$ cat src/rtl/calc_pkg.sv
// Shared key/status codes, sequencer state encoding and small helpers for the
// calculator keypad sequencer.
package calc_pkg;

    localparam logic [3:0] CMD_ADD  = 4'hA;
    localparam logic [3:0] CMD_SUB  = 4'hB;
    localparam logic [3:0] CMD_MUL  = 4'hC;
    localparam logic [3:0] CMD_NOP  = 4'hD;
    localparam logic [3:0] CMD_EQ   = 4'hE;
    localparam logic [3:0] CMD_BKSP = 4'hF;

    localparam logic [1:0] STAT_IDLE = 2'b00;
    localparam logic [1:0] STAT_BUSY = 2'b01;
    localparam logic [1:0] STAT_DONE = 2'b10;
    localparam logic [1:0] STAT_ERR  = 2'b11;

    localparam logic [1:0] OP_ADD = 2'b00;
    localparam logic [1:0] OP_SUB = 2'b01;
    localparam logic [1:0] OP_MUL = 2'b10;

    typedef enum logic [3:0] {
        ST_IDLE     = 4'd0,
        ST_CHECK    = 4'd1,
        ST_CONV_A   = 4'd2,
        ST_CONV_B   = 4'd3,
        ST_SEND_A   = 4'd4,
        ST_SEND_OP  = 4'd5,
        ST_SEND_B   = 4'd6,
        ST_SEND_EQ  = 4'd7,
        ST_WAIT_RES = 4'd8,
        ST_FINISH   = 4'd9
    } seq_state_t;

    // Operator select to key code; the illegal encoding maps to a harmless NOP.
    function automatic logic [3:0] op_code(input logic [1:0] sel);
        logic [3:0] code;
        case (sel)
            OP_ADD:  code = CMD_ADD;
            OP_SUB:  code = CMD_SUB;
            OP_MUL:  code = CMD_MUL;
            default: code = CMD_NOP;
        endcase
        return code;
    endfunction

    function automatic longint unsigned pow10(input int unsigned n);
        longint unsigned p;
        p = 64'd1;
        for (int unsigned i = 0; i < n; i++) begin
            p = p * 64'd10;
        end
        return p;
    endfunction

endpackage

$ cat src/rtl/bin_to_bcd.sv
// Sequential double-dabble converter: the start cycle performs the first shift,
// so a conversion takes exactly WIDTH cycles and done pulses right after.
module bin_to_bcd #(
    parameter int WIDTH  = 27,
    parameter int DIGITS = 8
) (
    input  logic                  clock,
    input  logic                  reset,
    input  logic                  start,
    input  logic [WIDTH-1:0]      bin,
    output logic                  done,
    output logic [4*DIGITS-1:0]   bcd
);

    localparam int BW = 4 * DIGITS;
    localparam int CW = $clog2(WIDTH + 1);

    logic [WIDTH-1:0] shift_r;
    logic [BW-1:0]    bcd_r;
    logic [BW-1:0]    adj_s;
    logic [CW-1:0]    cnt_r;
    logic             done_r;

    // Add-3 correction on every BCD digit that is 5 or more before the shift.
    always_comb begin
        adj_s = bcd_r;
        for (int d = 0; d < DIGITS; d++) begin
            adj_s[4*d +: 4] = (bcd_r[4*d +: 4] >= 4'd5) ? (bcd_r[4*d +: 4] + 4'd3)
                                                        : bcd_r[4*d +: 4];
        end
    end

    // Shift engine: load-and-first-shift on start, then WIDTH-1 further shifts.
    always_ff @(posedge clock) begin
        if (reset) begin
            shift_r <= '0;
            bcd_r   <= '0;
            cnt_r   <= '0;
            done_r  <= 1'b0;
        end else if (start) begin
            bcd_r   <= {{(BW-1){1'b0}}, bin[WIDTH-1]};
            shift_r <= {bin[WIDTH-2:0], 1'b0};
            cnt_r   <= CW'(WIDTH - 1);
            done_r  <= 1'b0;
        end else if (cnt_r != '0) begin
            bcd_r   <= {adj_s[BW-2:0], shift_r[WIDTH-1]};
            shift_r <= {shift_r[WIDTH-2:0], 1'b0};
            cnt_r   <= cnt_r - CW'(1);
            done_r  <= (cnt_r == CW'(1));
        end else begin
            done_r  <= 1'b0;
        end
    end

    assign done = done_r;
    assign bcd  = bcd_r;

endmodule

$ cat src/rtl/calc_key_sequencer.sv
// Keypad transmitter for calc_top: converts two operands to decimal and plays
// "A op B =" on cmd with fixed hold/gap timing, then waits for the result.
module calc_key_sequencer
    import calc_pkg::*;
#(
    parameter int WIDTH          = 27,
    parameter int DIGITS         = 8,
    parameter int HOLD_CYCLES    = 10,
    parameter int GAP_CYCLES     = 2,
    parameter int RESULT_TIMEOUT = 255
) (
    input  logic             clock,
    input  logic             reset,
    input  logic             req_valid,
    output logic             req_ready,
    input  logic [WIDTH-1:0] op_a,
    input  logic [WIDTH-1:0] op_b,
    input  logic [1:0]       op_sel,
    output logic [3:0]       cmd,
    input  logic [1:0]       status,
    output logic             busy,
    output logic             done,
    output logic             result_ok,
    output logic             req_error
);

    localparam int BW      = 4 * DIGITS;
    localparam int DIW     = (DIGITS > 1) ? $clog2(DIGITS) : 1;
    localparam int KEY_CYC = HOLD_CYCLES + GAP_CYCLES;
    localparam int TW      = $clog2(KEY_CYC + 1);
    localparam int WW      = $clog2(RESULT_TIMEOUT + 1);
    localparam longint unsigned MAX_VAL = pow10(DIGITS) - 64'd1;

    seq_state_t       state_r;
    logic [WIDTH-1:0] a_r, b_r;
    logic [1:0]       sel_r;
    logic [BW-1:0]    bcd_a_r, bcd_b_r;
    logic [DIW-1:0]   msd_a_r, msd_b_r, dig_idx_r;
    logic [TW-1:0]    tmr_r;
    logic [WW-1:0]    wait_r;
    logic [3:0]       cmd_r;
    logic             req_ready_r, busy_r, done_r, result_ok_r, req_error_r;

    logic             bad_s;
    logic             conv_start_s, conv_done_s;
    logic [WIDTH-1:0] conv_bin_s;
    logic [BW-1:0]    conv_bcd_s;
    logic [DIW-1:0]   msd_s;
    logic             key_last_s, hold_next_s;
    logic [3:0]       cur_code_s, nxt_code_s;
    seq_state_t       nxt_state_s;
    logic [DIW-1:0]   nxt_idx_s;

    bin_to_bcd #(
        .WIDTH  (WIDTH),
        .DIGITS (DIGITS)
    ) u_conv (
        .clock (clock),
        .reset (reset),
        .start (conv_start_s),
        .bin   (conv_bin_s),
        .done  (conv_done_s),
        .bcd   (conv_bcd_s)
    );

    // Request legality and converter sequencing: A starts on leaving CHECK, B as soon as A is done.
    always_comb begin
        bad_s = (sel_r == 2'b11) || (64'(a_r) > MAX_VAL) || (64'(b_r) > MAX_VAL);
        if (state_r == ST_CHECK) begin
            conv_bin_s   = a_r;
            conv_start_s = !bad_s;
        end else begin
            conv_bin_s   = b_r;
            conv_start_s = (state_r == ST_CONV_A) && conv_done_s;
        end
    end

    // Most significant non-zero digit index; zero still reports digit 0 so one '0' is sent.
    always_comb begin
        msd_s = '0;
        for (int i = 1; i < DIGITS; i++) begin
            msd_s = (conv_bcd_s[4*i +: 4] != 4'd0) ? DIW'(i) : msd_s;
        end
    end

    // Current key code and the key that follows it once its hold+gap window ends.
    always_comb begin
        key_last_s  = (tmr_r == TW'(KEY_CYC - 1));
        hold_next_s = (tmr_r <  TW'(HOLD_CYCLES - 1));
        cur_code_s  = CMD_NOP;
        nxt_code_s  = CMD_NOP;
        nxt_state_s = state_r;
        nxt_idx_s   = dig_idx_r;
        case (state_r)
            ST_SEND_A: begin
                cur_code_s = bcd_a_r[{dig_idx_r, 2'b00} +: 4];
                if (dig_idx_r == '0) begin
                    nxt_state_s = ST_SEND_OP;
                    nxt_code_s  = op_code(sel_r);
                end else begin
                    nxt_idx_s   = dig_idx_r - DIW'(1);
                    nxt_code_s  = bcd_a_r[{nxt_idx_s, 2'b00} +: 4];
                end
            end
            ST_SEND_OP: begin
                cur_code_s  = op_code(sel_r);
                nxt_state_s = ST_SEND_B;
                nxt_idx_s   = msd_b_r;
                nxt_code_s  = bcd_b_r[{msd_b_r, 2'b00} +: 4];
            end
            ST_SEND_B: begin
                cur_code_s = bcd_b_r[{dig_idx_r, 2'b00} +: 4];
                if (dig_idx_r == '0) begin
                    nxt_state_s = ST_SEND_EQ;
                    nxt_code_s  = CMD_EQ;
                end else begin
                    nxt_idx_s   = dig_idx_r - DIW'(1);
                    nxt_code_s  = bcd_b_r[{nxt_idx_s, 2'b00} +: 4];
                end
            end
            ST_SEND_EQ: begin
                cur_code_s  = CMD_EQ;
                nxt_state_s = ST_WAIT_RES;
                nxt_code_s  = CMD_NOP;
            end
            default: begin
                cur_code_s  = CMD_NOP;
            end
        endcase
    end

    // Sequencer FSM with all outputs registered.
    always_ff @(posedge clock) begin
        if (reset) begin
            state_r     <= ST_IDLE;
            a_r         <= '0;
            b_r         <= '0;
            sel_r       <= 2'b00;
            bcd_a_r     <= '0;
            bcd_b_r     <= '0;
            msd_a_r     <= '0;
            msd_b_r     <= '0;
            dig_idx_r   <= '0;
            tmr_r       <= '0;
            wait_r      <= '0;
            cmd_r       <= CMD_NOP;
            req_ready_r <= 1'b1;
            busy_r      <= 1'b0;
            done_r      <= 1'b0;
            result_ok_r <= 1'b0;
            req_error_r <= 1'b0;
        end else begin
            done_r <= 1'b0;
            case (state_r)
                ST_IDLE: begin
                    if (req_valid) begin
                        a_r         <= op_a;
                        b_r         <= op_b;
                        sel_r       <= op_sel;
                        req_ready_r <= 1'b0;
                        busy_r      <= 1'b1;
                        result_ok_r <= 1'b0;
                        req_error_r <= 1'b0;
                        state_r     <= ST_CHECK;
                    end else begin
                        state_r     <= ST_IDLE;
                    end
                end
                ST_CHECK: begin
                    if (bad_s) begin
                        state_r     <= ST_FINISH;
                        done_r      <= 1'b1;
                        result_ok_r <= 1'b0;
                        req_error_r <= 1'b1;
                    end else begin
                        state_r     <= ST_CONV_A;
                    end
                end
                ST_CONV_A: begin
                    if (conv_done_s) begin
                        bcd_a_r <= conv_bcd_s;
                        msd_a_r <= msd_s;
                        state_r <= ST_CONV_B;
                    end else begin
                        state_r <= ST_CONV_A;
                    end
                end
                ST_CONV_B: begin
                    if (conv_done_s) begin
                        bcd_b_r   <= conv_bcd_s;
                        msd_b_r   <= msd_s;
                        dig_idx_r <= msd_a_r;
                        tmr_r     <= '0;
                        cmd_r     <= bcd_a_r[{msd_a_r, 2'b00} +: 4];
                        state_r   <= ST_SEND_A;
                    end else begin
                        state_r   <= ST_CONV_B;
                    end
                end
                ST_SEND_A, ST_SEND_OP, ST_SEND_B, ST_SEND_EQ: begin
                    if (key_last_s) begin
                        tmr_r     <= '0;
                        wait_r    <= '0;
                        cmd_r     <= nxt_code_s;
                        dig_idx_r <= nxt_idx_s;
                        state_r   <= nxt_state_s;
                    end else begin
                        tmr_r     <= tmr_r + TW'(1);
                        cmd_r     <= hold_next_s ? cur_code_s : CMD_NOP;
                    end
                end
                ST_WAIT_RES: begin
                    cmd_r <= CMD_NOP;
                    case (status)
                        STAT_DONE: begin
                            state_r     <= ST_FINISH;
                            done_r      <= 1'b1;
                            result_ok_r <= 1'b1;
                            req_error_r <= 1'b0;
                        end
                        STAT_ERR: begin
                            state_r     <= ST_FINISH;
                            done_r      <= 1'b1;
                            result_ok_r <= 1'b0;
                            req_error_r <= 1'b0;
                        end
                        default: begin
                            if (wait_r == WW'(RESULT_TIMEOUT - 1)) begin
                                state_r     <= ST_FINISH;
                                done_r      <= 1'b1;
                                result_ok_r <= 1'b0;
                                req_error_r <= 1'b1;
                            end else begin
                                wait_r      <= wait_r + WW'(1);
                            end
                        end
                    endcase
                end
                ST_FINISH: begin
                    state_r     <= ST_IDLE;
                    req_ready_r <= 1'b1;
                    busy_r      <= 1'b0;
                    tmr_r       <= '0;
                    wait_r      <= '0;
                    cmd_r       <= CMD_NOP;
                end
                default: begin
                    state_r     <= ST_IDLE;
                    req_ready_r <= 1'b1;
                    busy_r      <= 1'b0;
                    cmd_r       <= CMD_NOP;
                end
            endcase
        end
    end

    assign cmd       = cmd_r;
    assign req_ready = req_ready_r;
    assign busy      = busy_r;
    assign done      = done_r;
    assign result_ok = result_ok_r;
    assign req_error = req_error_r;

endmodule
$ cat config.mk
export PLATFORM = ihp-sg13g2
export DESIGN_NAME = calc_key_sequencer
export DESIGN_NICKNAME = d
export VERILOG_FILES = /design/src/rtl/calc_pkg.sv /design/src/rtl/bin_to_bcd.sv /design/src/rtl/calc_key_sequencer.sv
export SDC_FILE = /design/constraint.sdc
export NUM_CORES = 1
export LEC_CHECK = 0
export BUFFER_PORTS_ARGS = -buffer_cell sg13g2_buf_2
export CAP_MARGIN = 20
export CORE_MARGIN = 22
export CORE_UTILIZATION = 60
export DETAILED_ROUTE_END_ITERATION = 8
export GPL_ROUTABILITY_DRIVEN = 0
export PLACE_DENSITY = 0.81
export REMOVE_ABC_BUFFERS = 1
export SLEW_MARGIN = 20
export SYNTH_ARGS = -nofsm -noshare
export SYNTH_HDL_FRONTEND = slang
export SYNTH_SLANG_ARGS = --single-unit
$ cat constraint.sdc
create_clock -name clock -period 1.7 [get_ports clock]
set_clock_uncertainty 0.05 [all_clocks]
set_input_delay 0.17 -clock clock [delete_from_list [all_inputs] [get_ports clock]]
set_output_delay 0.17 -clock clock [all_outputs]
set_load 0.1 [all_outputs]
; ---- Word level (Yosys, flattened, before mapping)
; Cells that the tools add are included.
[totals]
reg_bits = 218
in_bits = 61
output_inout_bits = 9
elab_cells = 194
[classes]
addsub = 12
n_lt_le_gt_ge = 11
eq_ne = 30
n_shift = 6
mux = 71
n_bitwise = 3
n_reduce_logical = 38
[ops]
columns = operator, n
row1 = $shiftx 32x6->4, 6
row2 = $mux 27, 3
row3 = $mux 4, 20
row4 = $gt 27x27->1 const B, 2
row5 = $pmux 4 s3, 3
row6 = $ge 4x3->1 const B, 8
row7 = $pmux 4 s4, 2
row8 = $add 4x2->4 const B, 7
row9 = $reduce_bool 4->1, 7
row10 = $mux 3, 9
row11 = $mux 8, 3
row12 = $pmux 4 s6, 1
row13 = $pmux 8 s3, 1
row14 = $eq 4x3->1 const B, 4
row15 = $mux 1, 16
row16 = $ne 3x3->1 const B, 5
row17 = $eq 4x4->1 const B, 3
row18 = $pmux 3 s2, 2
row19 = $reduce_and 2->1, 6
row20 = $reduce_and 4->1, 3
row21 = $mux 5, 2
row22 = $ne 2x2->1 const B, 5
row23 = $reduce_and 5->1, 2
row24 = $pmux 3 s3, 1
row25 = other kinds (32), 50

; ---- Logic depth before layout (Yosys ltp)
; Gate-level depths: netlist (run 1).
[logic_depth]
ltp_word = 8
ltp_mapped = 10
ltp_nobuf = 6

; ---- Modules after synthesis
; From an unflattened synthesis (run 1), not the netlist that was laid out.
[hier_totals]
cells_unflattened = 1421
area_unflattened_um2 = 23415.7
[modules_own_cells]
columns = module, instances, cells_each, area_each_um2, seq_area_each_um2
row1 = calc_key_sequencer, 1, 1042, 16743.0, 7544.3
row2 = bin_to_bcd, 1, 379, 6672.7, 3135.3

; ---- Worst setup path after synthesis (run 1)
; OpenSTA, ideal clock, no wires.
[synth_timing]
path_kind = register to register
startpoint = register b_r[9]
endpoint = register u_conv.shift_r[15]
setup_ps = 122
t_arrival_ps = 1194
required_time_ps = 1528
path_slack_ps = 334
stages_incl_launch_ff = 10
n_path_buf = 3
synth_period_minus_slack_ps = 1366
path_cell_list = dfrbpq_1 > nor4_2 > nor2b_2 > o21ai_1 > a221oi_1 > buf_4 > a21o_2 > buf_16 > buf_16 > mux2_1
[synth_via]
elab_chain_len = 5
word_cells_on_any_way = 6
classes_between = 1 x order compare / 2 x mux / 3 x reduce/logical
[synth_rtl]
columns = element, line_no
row1 = from (decl), calc_key_sequencer.sv:35  ; logic [WIDTH-1:0] a_r, b_r;
row2 = from (signal assigned), calc_key_sequencer.sv:158  ; b_r <= op_b;
row3 = $gt 27x27->1 (*), calc_key_sequencer.sv:68  ; bad_s = (sel_r == 2'b11) || (64'(a_r) > MAX_VAL) || (64'(b_r) > MAX_VAL);
row4 = $logic_or 1x1->1 (*), calc_key_sequencer.sv:68
row5 = $logic_not 1->1 (*), calc_key_sequencer.sv:71  ; conv_start_s = !bad_s;
row6 = $mux 1 (*), calc_key_sequencer.sv:69  ; if (state_r == ST_CHECK) begin
row7 = $mux 27 or $reduce_bool 2->1 (tied branches), -
row8 = to (signal assigned), bin_to_bcd.sv:42  ; shift_r <= {bin[WIDTH-2:0], 1'b0};
row9 = to (signal assigned), bin_to_bcd.sv:47  ; shift_r <= {shift_r[WIDTH-2:0], 1'b0};
row10 = to (decl), bin_to_bcd.sv:18  ; logic [WIDTH-1:0] shift_r;
; Mark *: on every way between the ends. The rest lies on a longest branch, timed or not.
; A chain may end at the register's enable or synchronous reset.

; ---- Worst setup path in the final report (run 1)
[layout_timing]
startpoint = register a_r[18]
endpoint = register u_conv.bcd_r[31] (netlist: u_conv.bcd[31])
[layout_via]
elab_chain_len = 6
[layout_rtl]
columns = element, line_no
row1 = from (decl), calc_key_sequencer.sv:35
row2 = from (signal assigned), calc_key_sequencer.sv:157  ; a_r <= op_a;
row3 = $gt 27x27->1, calc_key_sequencer.sv:68
row4 = $logic_or 1x1->1 (2 in a row), calc_key_sequencer.sv:68
row5 = $logic_not 1->1, calc_key_sequencer.sv:71
row6 = $mux 1, calc_key_sequencer.sv:69
row7 = $reduce_or 2->1 (no source line), -
row8 = to (signal assigned), bin_to_bcd.sv:41  ; bcd_r <= {{(BW-1){1'b0}}, bin[WIDTH-1]};
row9 = to (signal assigned), bin_to_bcd.sv:46  ; bcd_r <= {adj_s[BW-2:0], shift_r[WIDTH-1]};
row10 = to (decl), bin_to_bcd.sv:19  ; logic [BW-1:0] bcd_r;
; No other way between the ends.

==> metrics.yaml, run 1 <==
run_status:
  outcome: "complete, no violations"
power_and_ir_drop:
  switching_share: 0.277
  intPower_uw: 12100
  power_leakage_uw: 0.851
  p_seq_frac: 0.494
  power_density_nw_per_um2: 602
  pwr-share-comb: 0.258
  clkPwrFrac: 0.248
  netSwitchingPower_uw: 4650
  p_total_uw: 16800
  ir_worst_vdd_uv: 11300
final_layout:
  syn_to_final_growth_pct: 18.6
  n_antenna_cell: 0
  fill_cells: 1736
  final_net_count: 1980
  drive_gt1_frac: 0.0829
  post_layout_nonfiller_instances: 1918
  multiInputGateArea_um2: 11100
  regArea_um2: 10700
global_routing:
  grt_pass1_vias: 11633
  grt_max_degree: 9
  grt_antenna_before_repair: 0
  overflow: 0
  grtUsageTotal: 0.113
  grt_pass1_wl_mm: 79.2
synth:
  ys_types: 41
  synth_area_leaders: "dfrbpq_1 (45%), nand2_1 (12%), a21oi_1 (8.5%), mux2_1 (4.5%), mux4_1 (4.0%)"
  yosys-top-cells-count: "nand2_1 (384), a21oi_1 (220), dfrbpq_1 (218)"
  netlist_area_um2: 23500
  avgSynthCellArea_um2: 15.5
  synthFlopType: "dfrbpq_1"
  yosysTopAreaCell: "dfrbpq_1"
  yosys_warnings: 1
  ys_ff_latch: 218
  yosysMostFrequentCell: "nand2_1"
  syn_inst: 1514
  synth_top_area_share: 0.454
  ys_seq_area_frac: 0.454
route:
  drt-initial-drc-count: 1046
  drc: 0
  via_count: 11819
  ant_nets: 0
  wl_metal3_mm: 20.3
  routed-wl-metal4_mm: 3.49
  wl_metal2_mm: 26.0
  dr.pass1.iters: 8
  wire_per_inst_um: 26.0
  vias_per_cell: 6.16
  top_layer_used: "Metal5"
  wirelength_mm: 49.9
place:
  portBuffers: 69
  place_inst: 1828
  dp_slack_ns: 0.0351
  dpl.hpwl_mm: 37.2
sta:
  finalCritPeriodShare: 0.924
  max_freq_ghz: 0.636
  drv_fanout: 0
  slew_headroom: 0.869
  finalSetupTns_ns: 0
  finalSetupViolCount: 0
  worstMarginPinSlew_ns: 0.328
  slew_violations: 0
  timing_hold_violations_final: 0
  fin_hold_ws_ns: 0.0173
  fin_crit_ns: 1.57
  worst_slack_ns: 0.128
hold_path:
  hold_class: "in -> reg"
critical_path:
  rr_worst_depth: 9
  worst_ep_arrival_time_ns: 1.70
  required_ns: 1.83
  crit_type: "reg -> reg"
  reg2reg_slack_ns: 0.13
  cp_max_fo: 8
  critPathLaunchType: "flop"
  r2r_start: "a_r[18]"
  crit_end: "u_conv.bcd[31]"
  path_cells: "and2_1 > nand4_1 > o21ai_1 > a221oi_1 > buf_2 > a221oi_1 > buf_4 > buf_2 > nor2b_1"
  max_stage_delay_ns: 0.21
  crit_start: "a_r[18]"
  crit_path_end_kind: "flop"
  crit_slowest_cell: "dfrbpq_1"
  reg2reg_to: "u_conv.bcd[31]"
floorplanning:
  fp.dieArea_um2: 58600
  core-area_um2: 38900
  rows: 52
  die_w_um: 242
  initial_core_util: 0.605
  dieHeight_um: 242
  tapCellCount: 0
  num_io_pins: 70
cts:
  cts_tree: "built"
  clkLatencyLatePin_ns: 0.30
  clk_pin_slew_ns: 0.03
  htreeDepth: 2
  cts_buffers: 33
  cts_root_buf: "buf_8"
  cts_buffer_depth: 3
  clock_sinks: 218
job:
  drv_cap: 0
flip-flops by register name, indices dropped and copies added (netlist names):
register / count
u_conv.cnt_r: 5
busy: 1
u_conv.shift_r: 26
u_conv.done: 1
sel_r: 2
b_r: 27
req_error: 1
state_r: 4
bcd_b_r: 32
u_conv.bcd: 32
bcd_a_r: 32
tmr_r: 4
cmd: 4
result_ok: 1
msd_a_r: 3
msd_b_r: 3
a_r: 27
dig_idx_r: 3
done: 1
req_ready: 1
wait_r: 8
through the flow:
step / cell area (um^2) / util
floorplan: 23600 / -
global placement: 25600 / 0.658
detailed placement: 25600 / 0.658
CTS: 27800 / 0.716
global route: 27900 / 0.718
finish: 27900 / 0.718
what timing repair did:
action / CTS / global route
hold buffers: 49 / 1
endpoints found under the setup margin: 0 / 50
setup buffers: 0 / 6
gates resized for setup: 0 / 6
endpoints found under the hold margin: 49 / 1
cell families (layout without fill, tap and decap cells):
group           Yosys count  count (layout)  share of synthesized area
buf+inv                 178             365                     0.0718
simple gates            667             667                      0.231
mux                      90              90                     0.0912
other cells               1             218                   0.000309
flops                   218             218                      0.454
xor+xnor                 15              15                    0.00926
compound gates          345             345                      0.143
power groups by stage:
stage / registers, uW / logic (uW) / clock network (uW)
2_1_floorplan: 8420 / 2440 / 0
3_3_place_gp: 8330 / 4050 / 0
3_5_place_dp: 8350 / 4140 / 0
4_1_cts: 8290 / 4240 / 4160
5_1_grt: 8360 / 4770 / 4330
6_report: 8300 / 4330 / 4160
layer usage:
layer / up-vias / GRT usage
Metal1: 5943 / -
Metal2: 5331 / 0.296
Metal3: 530 / 0.165
Metal4: 15 / 0.00847
Metal5: - / 0
critical path, delay by kind of cell (launching register included):
family | cells | cell delay, ns
compound gates | 3 | 0.42
flops | 1 | 0.21
buf+inv | 3 | 0.40
simple gates | 3 | 0.35
layout by cell type, fill, tap and decap left out, types with 3 or more instances in the layout:
cell,Yosys,final
nand2b_1,13,13
buf_1,81,154
buf_8,7,8
buf_4,13,3
nor4_2,3,3
mux2_2,7,7
or2_1,17,17
buf_16,4,29
mux4_1,25,25
nor2b_1,27,26
nor2b_2,4,5
a21oi_2,3,3
nand4_1,4,4
nand3b_1,5,5
dfrbpq_1,218,218
nor4_1,20,20
xnor2_1,8,8
buf_2,46,94
mux2_1,58,58
xor2_1,7,7
and2_1,38,38
nor2_1,82,82
a21o_1,8,8
and3_1,10,10
nand2_1,384,384
or4_1,5,5
a21oi_1,220,220
and4_1,3,3
dlygate4sd3_1,0,50
tiehi,1,218
a22oi_1,31,31
inv_1,26,26
nand3_1,14,14
nor3_1,31,31
o21ai_1,60,60
a221oi_1,22,22
cell type report:
cell class              count  area share
flip-flops and latches    218       0.383
inverters                  27     0.00533
tie cells                 218      0.0567
clock buffers              34      0.0514
multi-input cells        1117       0.400
repair buffers            304       0.104
how the worst min path moves through the flow:
stage                     cells past startpoint   endpoint  startpoint
after floorplan                               1     a_r[0]       reset
after global placement                        2  req_error   req_error
after detailed placement                      2  req_error   req_error
after CTS                                     3    b_r[23]    op_b[23]
after global routing                          3    b_r[26]    op_b[26]
final                                         3    b_r[26]    op_b[26]
No activity file was read; power rests on OpenSTA's default activity.
==> run 2: changes to the inputs <==
--- a/config.mk
+++ b/config.mk
@@ -11,7 +11,7 @@
 export CORE_UTILIZATION = 60
 export DETAILED_ROUTE_END_ITERATION = 8
 export GPL_ROUTABILITY_DRIVEN = 0
-export PLACE_DENSITY = 0.81
+export PLACE_DENSITY = 0.9
 export REMOVE_ABC_BUFFERS = 1
 export SLEW_MARGIN = 20
 export SYNTH_ARGS = -nofsm -noshare
==> run 2 against run 1 <==
Against the previous run:
- worst setup slack lost 0.12 ns
- clock power grew 1%
- combinational power grew 4%
- count of clock-buffer cells in the layout is the same
- register-to-register slack lost 0.12 ns
- power grew 1.4%
- sequential cell count is the same
- global-route usage grew 0.57 points
- design area is essentially flat
- core utilization grew 0.056 points
- cell count shrank 0.10%
- via count grew 5.9%
- critical endpoint is now u_conv.shift_r[4]
==> metrics.yaml, run 2 (synthesized netlist as in run 1, its figures left out) <==
final_layout:
  n_antenna_cell: 0
  multiInputGateArea_um2: 11100
  final_common_cell: "nand2_1"
  final_net_count: 1978
  post-route-util: 0.718
  syn_to_final_growth_pct: 18.7
  final_area_um2: 27900
  regArea_um2: 10700
  final_cell_mix: "nand2_1 (384), a21oi_1 (220), tiehi (218), dfrbpq_1 (215), buf_1 (146)"
  post_layout_nonfiller_instances: 1916
  fill_cells: 1614
  drive_gt1_frac: 0.0866
floorplanning:
  tapCellCount: 0
  die_w_um: 242
  initial_core_util: 0.605
  rows: 52
  core-area_um2: 38900
  num_io_pins: 70
  fp.dieArea_um2: 58600
  dieHeight_um: 242
job:
  drv_cap: 0
critical_path:
  worst_ep_arrival_time_ns: 1.82
  crit_path_end_kind: "flop"
  required_ns: 1.83
  crit_type: "reg -> reg"
  r2r_start: "b_r[9]"
  rr_worst_depth: 9
  critPathLaunchType: "flop"
  crit_start: "b_r[9]"
  cp_max_fo: 8
power_and_ir_drop:
  netSwitchingPower_uw: 4860
  switching_share: 0.285
  pwr-share-comb: 0.264
  power_density_nw_per_um2: 610
  power_leakage_uw: 0.878
  clkPwrFrac: 0.248
  intPower_uw: 12200
  p_seq_frac: 0.488
  ir_worst_vdd_uv: 13800
hold_path:
  hold_class: "in -> reg"
  hp-start: "op_b[19]"
  holdPathStages: 3
place:
  place_area_um2: 25600
  place_inst: 1828
  portBuffers: 69
  dpl.hpwl_mm: 37.2
route:
  via_count: 12520
  drc: 0
  wire_per_inst_um: 28.0
  ant_nets: 0
  drt-initial-drc-count: 1058
  vias_per_cell: 6.53
  wirelength_mm: 53.6
  dr.pass1.iters: 5
cts:
  htreeDepth: 2
  cts_tree: "built"
  clk_pin_slew_ns: 0.03
  clkLatencyLatePin_ns: 0.31
  cts_buffers: 33
  clock_sinks: 218
  cts_buffer_depth: 3
  cts_root_buf: "buf_8"
sta:
  timing_hold_violations_final: 0
  drv_fanout: 0
  slew_headroom: 0.847
  max_freq_ghz: 0.593
  fin_crit_ns: 1.69
  finalSetupViolCount: 0
  worstMarginPinSlew_ns: 0.384
  finalCritPeriodShare: 0.992
  slew_violations: 0
global_routing:
  grtUsageTotal: 0.119
  grt_pass1_wl_mm: 82.4
  overflow: 0
  grt_pass1_vias: 11776
  grt_antenna_before_repair: 0
  grt_max_degree: 9
run_status:
  outcome: "complete, no violations"
run 2: changes by cell type in the layout (fill, tap and decap cells not counted):
cell and change:
buf_2 +2, dfrbpq_2 +3, buf_1 -8, nor2b_2 -1
dfrbpq_1 -3, dlygate4sd3_1 +1, buf_4 +3, nor2b_1 +1
run 2: layer usage:
| metal | track usage | wire length (um) | up-vias |
|---|---|---|---|
| Metal1 | - | - | 5934 |
| Metal2 | 0.333 | 28200 | 5783 |
| Metal3 | 0.158 | 20300 | 797 |
| Metal4 | 0.00607 | 5060 | 6 |
| Metal5 | 0 | 59 | - |
run 2: critical path: stages (launching register included):
cell	delay, ns
dfrbpq_1	0.20
nor4_2	0.18
nor2b_2	0.16
o21ai_1	0.10
a221oi_1	0.19
buf_2	0.14
buf_1	0.10
a21oi_2	0.12
buf_2	0.17
mux2_1	0.15
run 2: path summary, 6_finish.rpt:
| check | to | slack [ns] |
|---|---|---|
| max reg2reg | u_conv.shift_r[4] | 0.01 |
| min reg2reg | cmd[3] | 0.24 |
| min | b_r[19] | 0.02 |
| max | u_conv.shift_r[4] | 0.01 |
run 2: through the flow:
stage	setup slack (ns)	TNS, ns	hold slack (ns)	power [uW]
after floorplan	-0.469	-21.61	0.173	10900
after global placement	0.134	0	0.229	12300
after detailed placement	0.0489	0	0.234	12500
after CTS	0.0201	0	0.00479	16700
after global routing	-0.0673	-0.575	0.000141	17600
final	0.0129	0	0.0181	17000
run 2: final cells by class:
class | count | share of cell area
clock buffers | 34 | 0.0513
multi-input cells | 1117 | 0.399
repair buffers | 302 | 0.105
flip-flops and latches | 218 | 0.383
inverters | 27 | 0.00533
tie cells | 218 | 0.0567
run 2: power groups by stage:
stage | clock network, uW | registers, uW | logic, uW
after global placement | 0 | 8290 | 3990
after detailed placement | 0 | 8320 | 4140
after floorplan | 0 | 8420 | 2440
final | 4220 | 8310 | 4500
after global routing | 4380 | 8350 | 4860
after CTS | 4150 | 8270 | 4270
run 2: repair_timing:
action	CTS	global route
endpoints found under the setup margin	0	49
hold buffers	49	2
hold endpoints to repair	49	2
resized for setup	0	9
setup buffers	0	3
==> run 3: changes to the inputs <==
--- a/config.mk
+++ b/config.mk
@@ -5,6 +5,7 @@
 export SDC_FILE = /design/constraint.sdc
 export NUM_CORES = 1
 export LEC_CHECK = 0
+export ABC_AREA = 1
 export BUFFER_PORTS_ARGS = -buffer_cell sg13g2_buf_2
 export CAP_MARGIN = 20
 export CORE_MARGIN = 22
==> run 3 against run 2 <==
Against the previous run:
- worst setup slack gained 0.079 ns
- largest cell class is now flip-flops and latches
- via count grew 2.6%
- sequential share of layout area increased by 0.98 points
- worst hold slack gained 0.0085 ns
- fmax increased by 4.9%
- critical endpoint is now bcd_b_r[12]
- first-iteration DRC count shrank 4.2%
- register-to-register slack better by 0.08 ns
- count of clock-buffer cells in the layout stayed put
- global-route usage decreased by 1.0 points
- critical path depth unchanged
- cell count rose by 7.6%
- sequential power grew 6.9%
==> metrics.yaml, run 3 <==
sta:
  finalCritPeriodShare: 0.946
  max_freq_ghz: 0.622
  fin_crit_ns: 1.61
  drv_fanout: 0
  fin_hold_ws_ns: 0.0266
  slew_headroom: 0.895
  finalSetupViolCount: 0
  rsz0062_at_grt: "no"
  slew_violations: 0
  worstMarginPinSlew_ns: 0.262
  timing_hold_violations_final: 0
cts:
  clock_sinks: 218
  cts_tree: "built"
  clk_pin_slew_ns: 0.03
  cts_buffer_depth: 3
  htreeDepth: 2
  cts_buffers: 33
  clkLatencyLatePin_ns: 0.30
  cts_root_buf: "buf_8"
critical_path:
  crit_type: "reg -> reg"
  crit_path_end_kind: "flop"
  critPathLaunchType: "flop"
  required_ns: 1.82
  worst_ep_arrival_time_ns: 1.72
  crit_slowest_cell: "dfrbpq_1"
  cp_max_fo: 8
  max_stage_delay_ns: 0.28
  path_cells: "nand2_2 > nor2_2 > inv_2 > nor2_1 > buf_8 > buf_2 > buf_1 > o21ai_1 > a21oi_1"
final_layout:
  final_net_count: 2124
  fill_cells: 1736
  final_common_cell: "nand2_1"
  regArea_um2: 10700
  multiInputGateArea_um2: 10300
  final_cell_mix: "nand2_1 (272), a21oi_1 (260), o21ai_1 (219), dfrbpq_1 (218), tiehi (218)"
  post-route-util: 0.717
  syn_to_final_growth_pct: 16.8
  n_antenna_cell: 0
  drive_gt1_frac: 0.105
power_and_ir_drop:
  p_total_uw: 18200
  power_density_nw_per_um2: 669
  power_leakage_uw: 0.834
  ir_worst_vdd_uv: 13400
floorplanning:
  dieHeight_um: 241
  rows: 51
  num_io_pins: 70
  tapCellCount: 0
  die_w_um: 241
  fp.dieArea_um2: 58100
  initial_core_util: 0.614
  core-area_um2: 37900
global_routing:
  overflow: 0
  grt_antenna_before_repair: 0
  grt_max_degree: 9
  grt_pass1_vias: 12081
  grt_pass1_wl_mm: 77.2
  grtUsageTotal: 0.109
route:
  wirelength_mm: 49.1
  wire_per_inst_um: 23.8
  drt-initial-drc-count: 1014
  ant_nets: 0
  drc: 0
  via_count: 12845
  vias_per_cell: 6.23
  dr.pass1.iters: 5
place:
  dpl.hpwl_mm: 37.8
  portBuffers: 69
job:
  drv_cap: 0
synth:
  yosys_warnings: 1
  ys_seq_area_frac: 0.459
  avgSynthCellArea_um2: 14.0
  ys_types: 33
  yosysTopAreaCell: "dfrbpq_1"
  netlist_area_um2: 23300
  yosys-top-cells-count: "nand2_1 (272), a21oi_1 (260), o21ai_1 (219)"
  syn_inst: 1662
  synth_top_area_share: 0.459
  synthFlopType: "dfrbpq_1"
  synth_area_leaders: "dfrbpq_1 (46%), a21oi_1 (10%), o21ai_1 (8.5%), nand2_1 (8.5%), inv_1 (3.7%)"
  ys_ff_latch: 218
  yosysMostFrequentCell: "nand2_1"
hold_path:
  hold_class: "in -> reg"
run_status:
  outcome: "complete, no violations"
==> run 3: worst max-delay path: cells and delay by family, from the launching register on <==
family,cells,cell delay (ns)
buffers and inverters,4,0.51
AOI/OAI and AO/OA,2,0.23
and+or+nand+nor,3,0.40
DFF,1,0.28
==> run 3: repair_timing <==
action                     4_1_cts  5_1_grt
setup buffers                    0        2
setup endpoints to repair        0       26
hold endpoints to repair         2        3
resized for setup                0        2
hold buffers                     1        3
==> run 3: final timing paths <==
kind / from / endpoint / slack, ns / cells past startpoint
max: state_r[0] / bcd_b_r[12] / 0.09 / 9
min: op_b[14] / b_r[14] / 0.03 / 3
max reg2reg: state_r[0] / bcd_b_r[12] / 0.09 / 9
min reg2reg: b_r[6] / b_r[6] / 0.24 / 2
==> run 3: stage by stage <==
stage / std cells / area [um^2] / worst slack [ns] / TNS [ns]
final: 2062 / 27200 / 0.0918 / 0
after global routing: 2062 / 27200 / 0.00298 / 0
after CTS: 2057 / 27100 / 0.0671 / 0
after detailed placement: 2022 / 25700 / 0.116 / 0
after global placement: 2022 / 25700 / 0.204 / 0
after floorplan: 1765 / 23600 / -1.82 / -234.64
==> run 3: kinds of logic after synthesis <==
logic type,share of synthesized area
compound gates,0.220
simple gates,0.220
xor+xnor,0.00249
other cells,0.000312
buf+inv,0.0990
flops,0.459
==> run 3: layout make-up <==
class                   instances  share of cell area
clock buffers                  34              0.0527
repair buffers                263              0.0804
tie cells                     218              0.0581
inverters                     176              0.0379
flip-flops and latches        218               0.393
multi-input cells            1153               0.378
==> run 3: metal layers <==
metal	GRT usage	vias up	routed length, um
Metal1	-	6331	-
Metal2	0.284	5737	24500
Metal3	0.157	747	19700
Metal4	0.00932	30	4620
Metal5	0	-	287
==> run 3: power by group <==
part	switching [uW]	internal (uW)	total [uW]
Sequential	473	8410	8880
Clock	1460	2680	4140
Combinational	3500	1670	5170
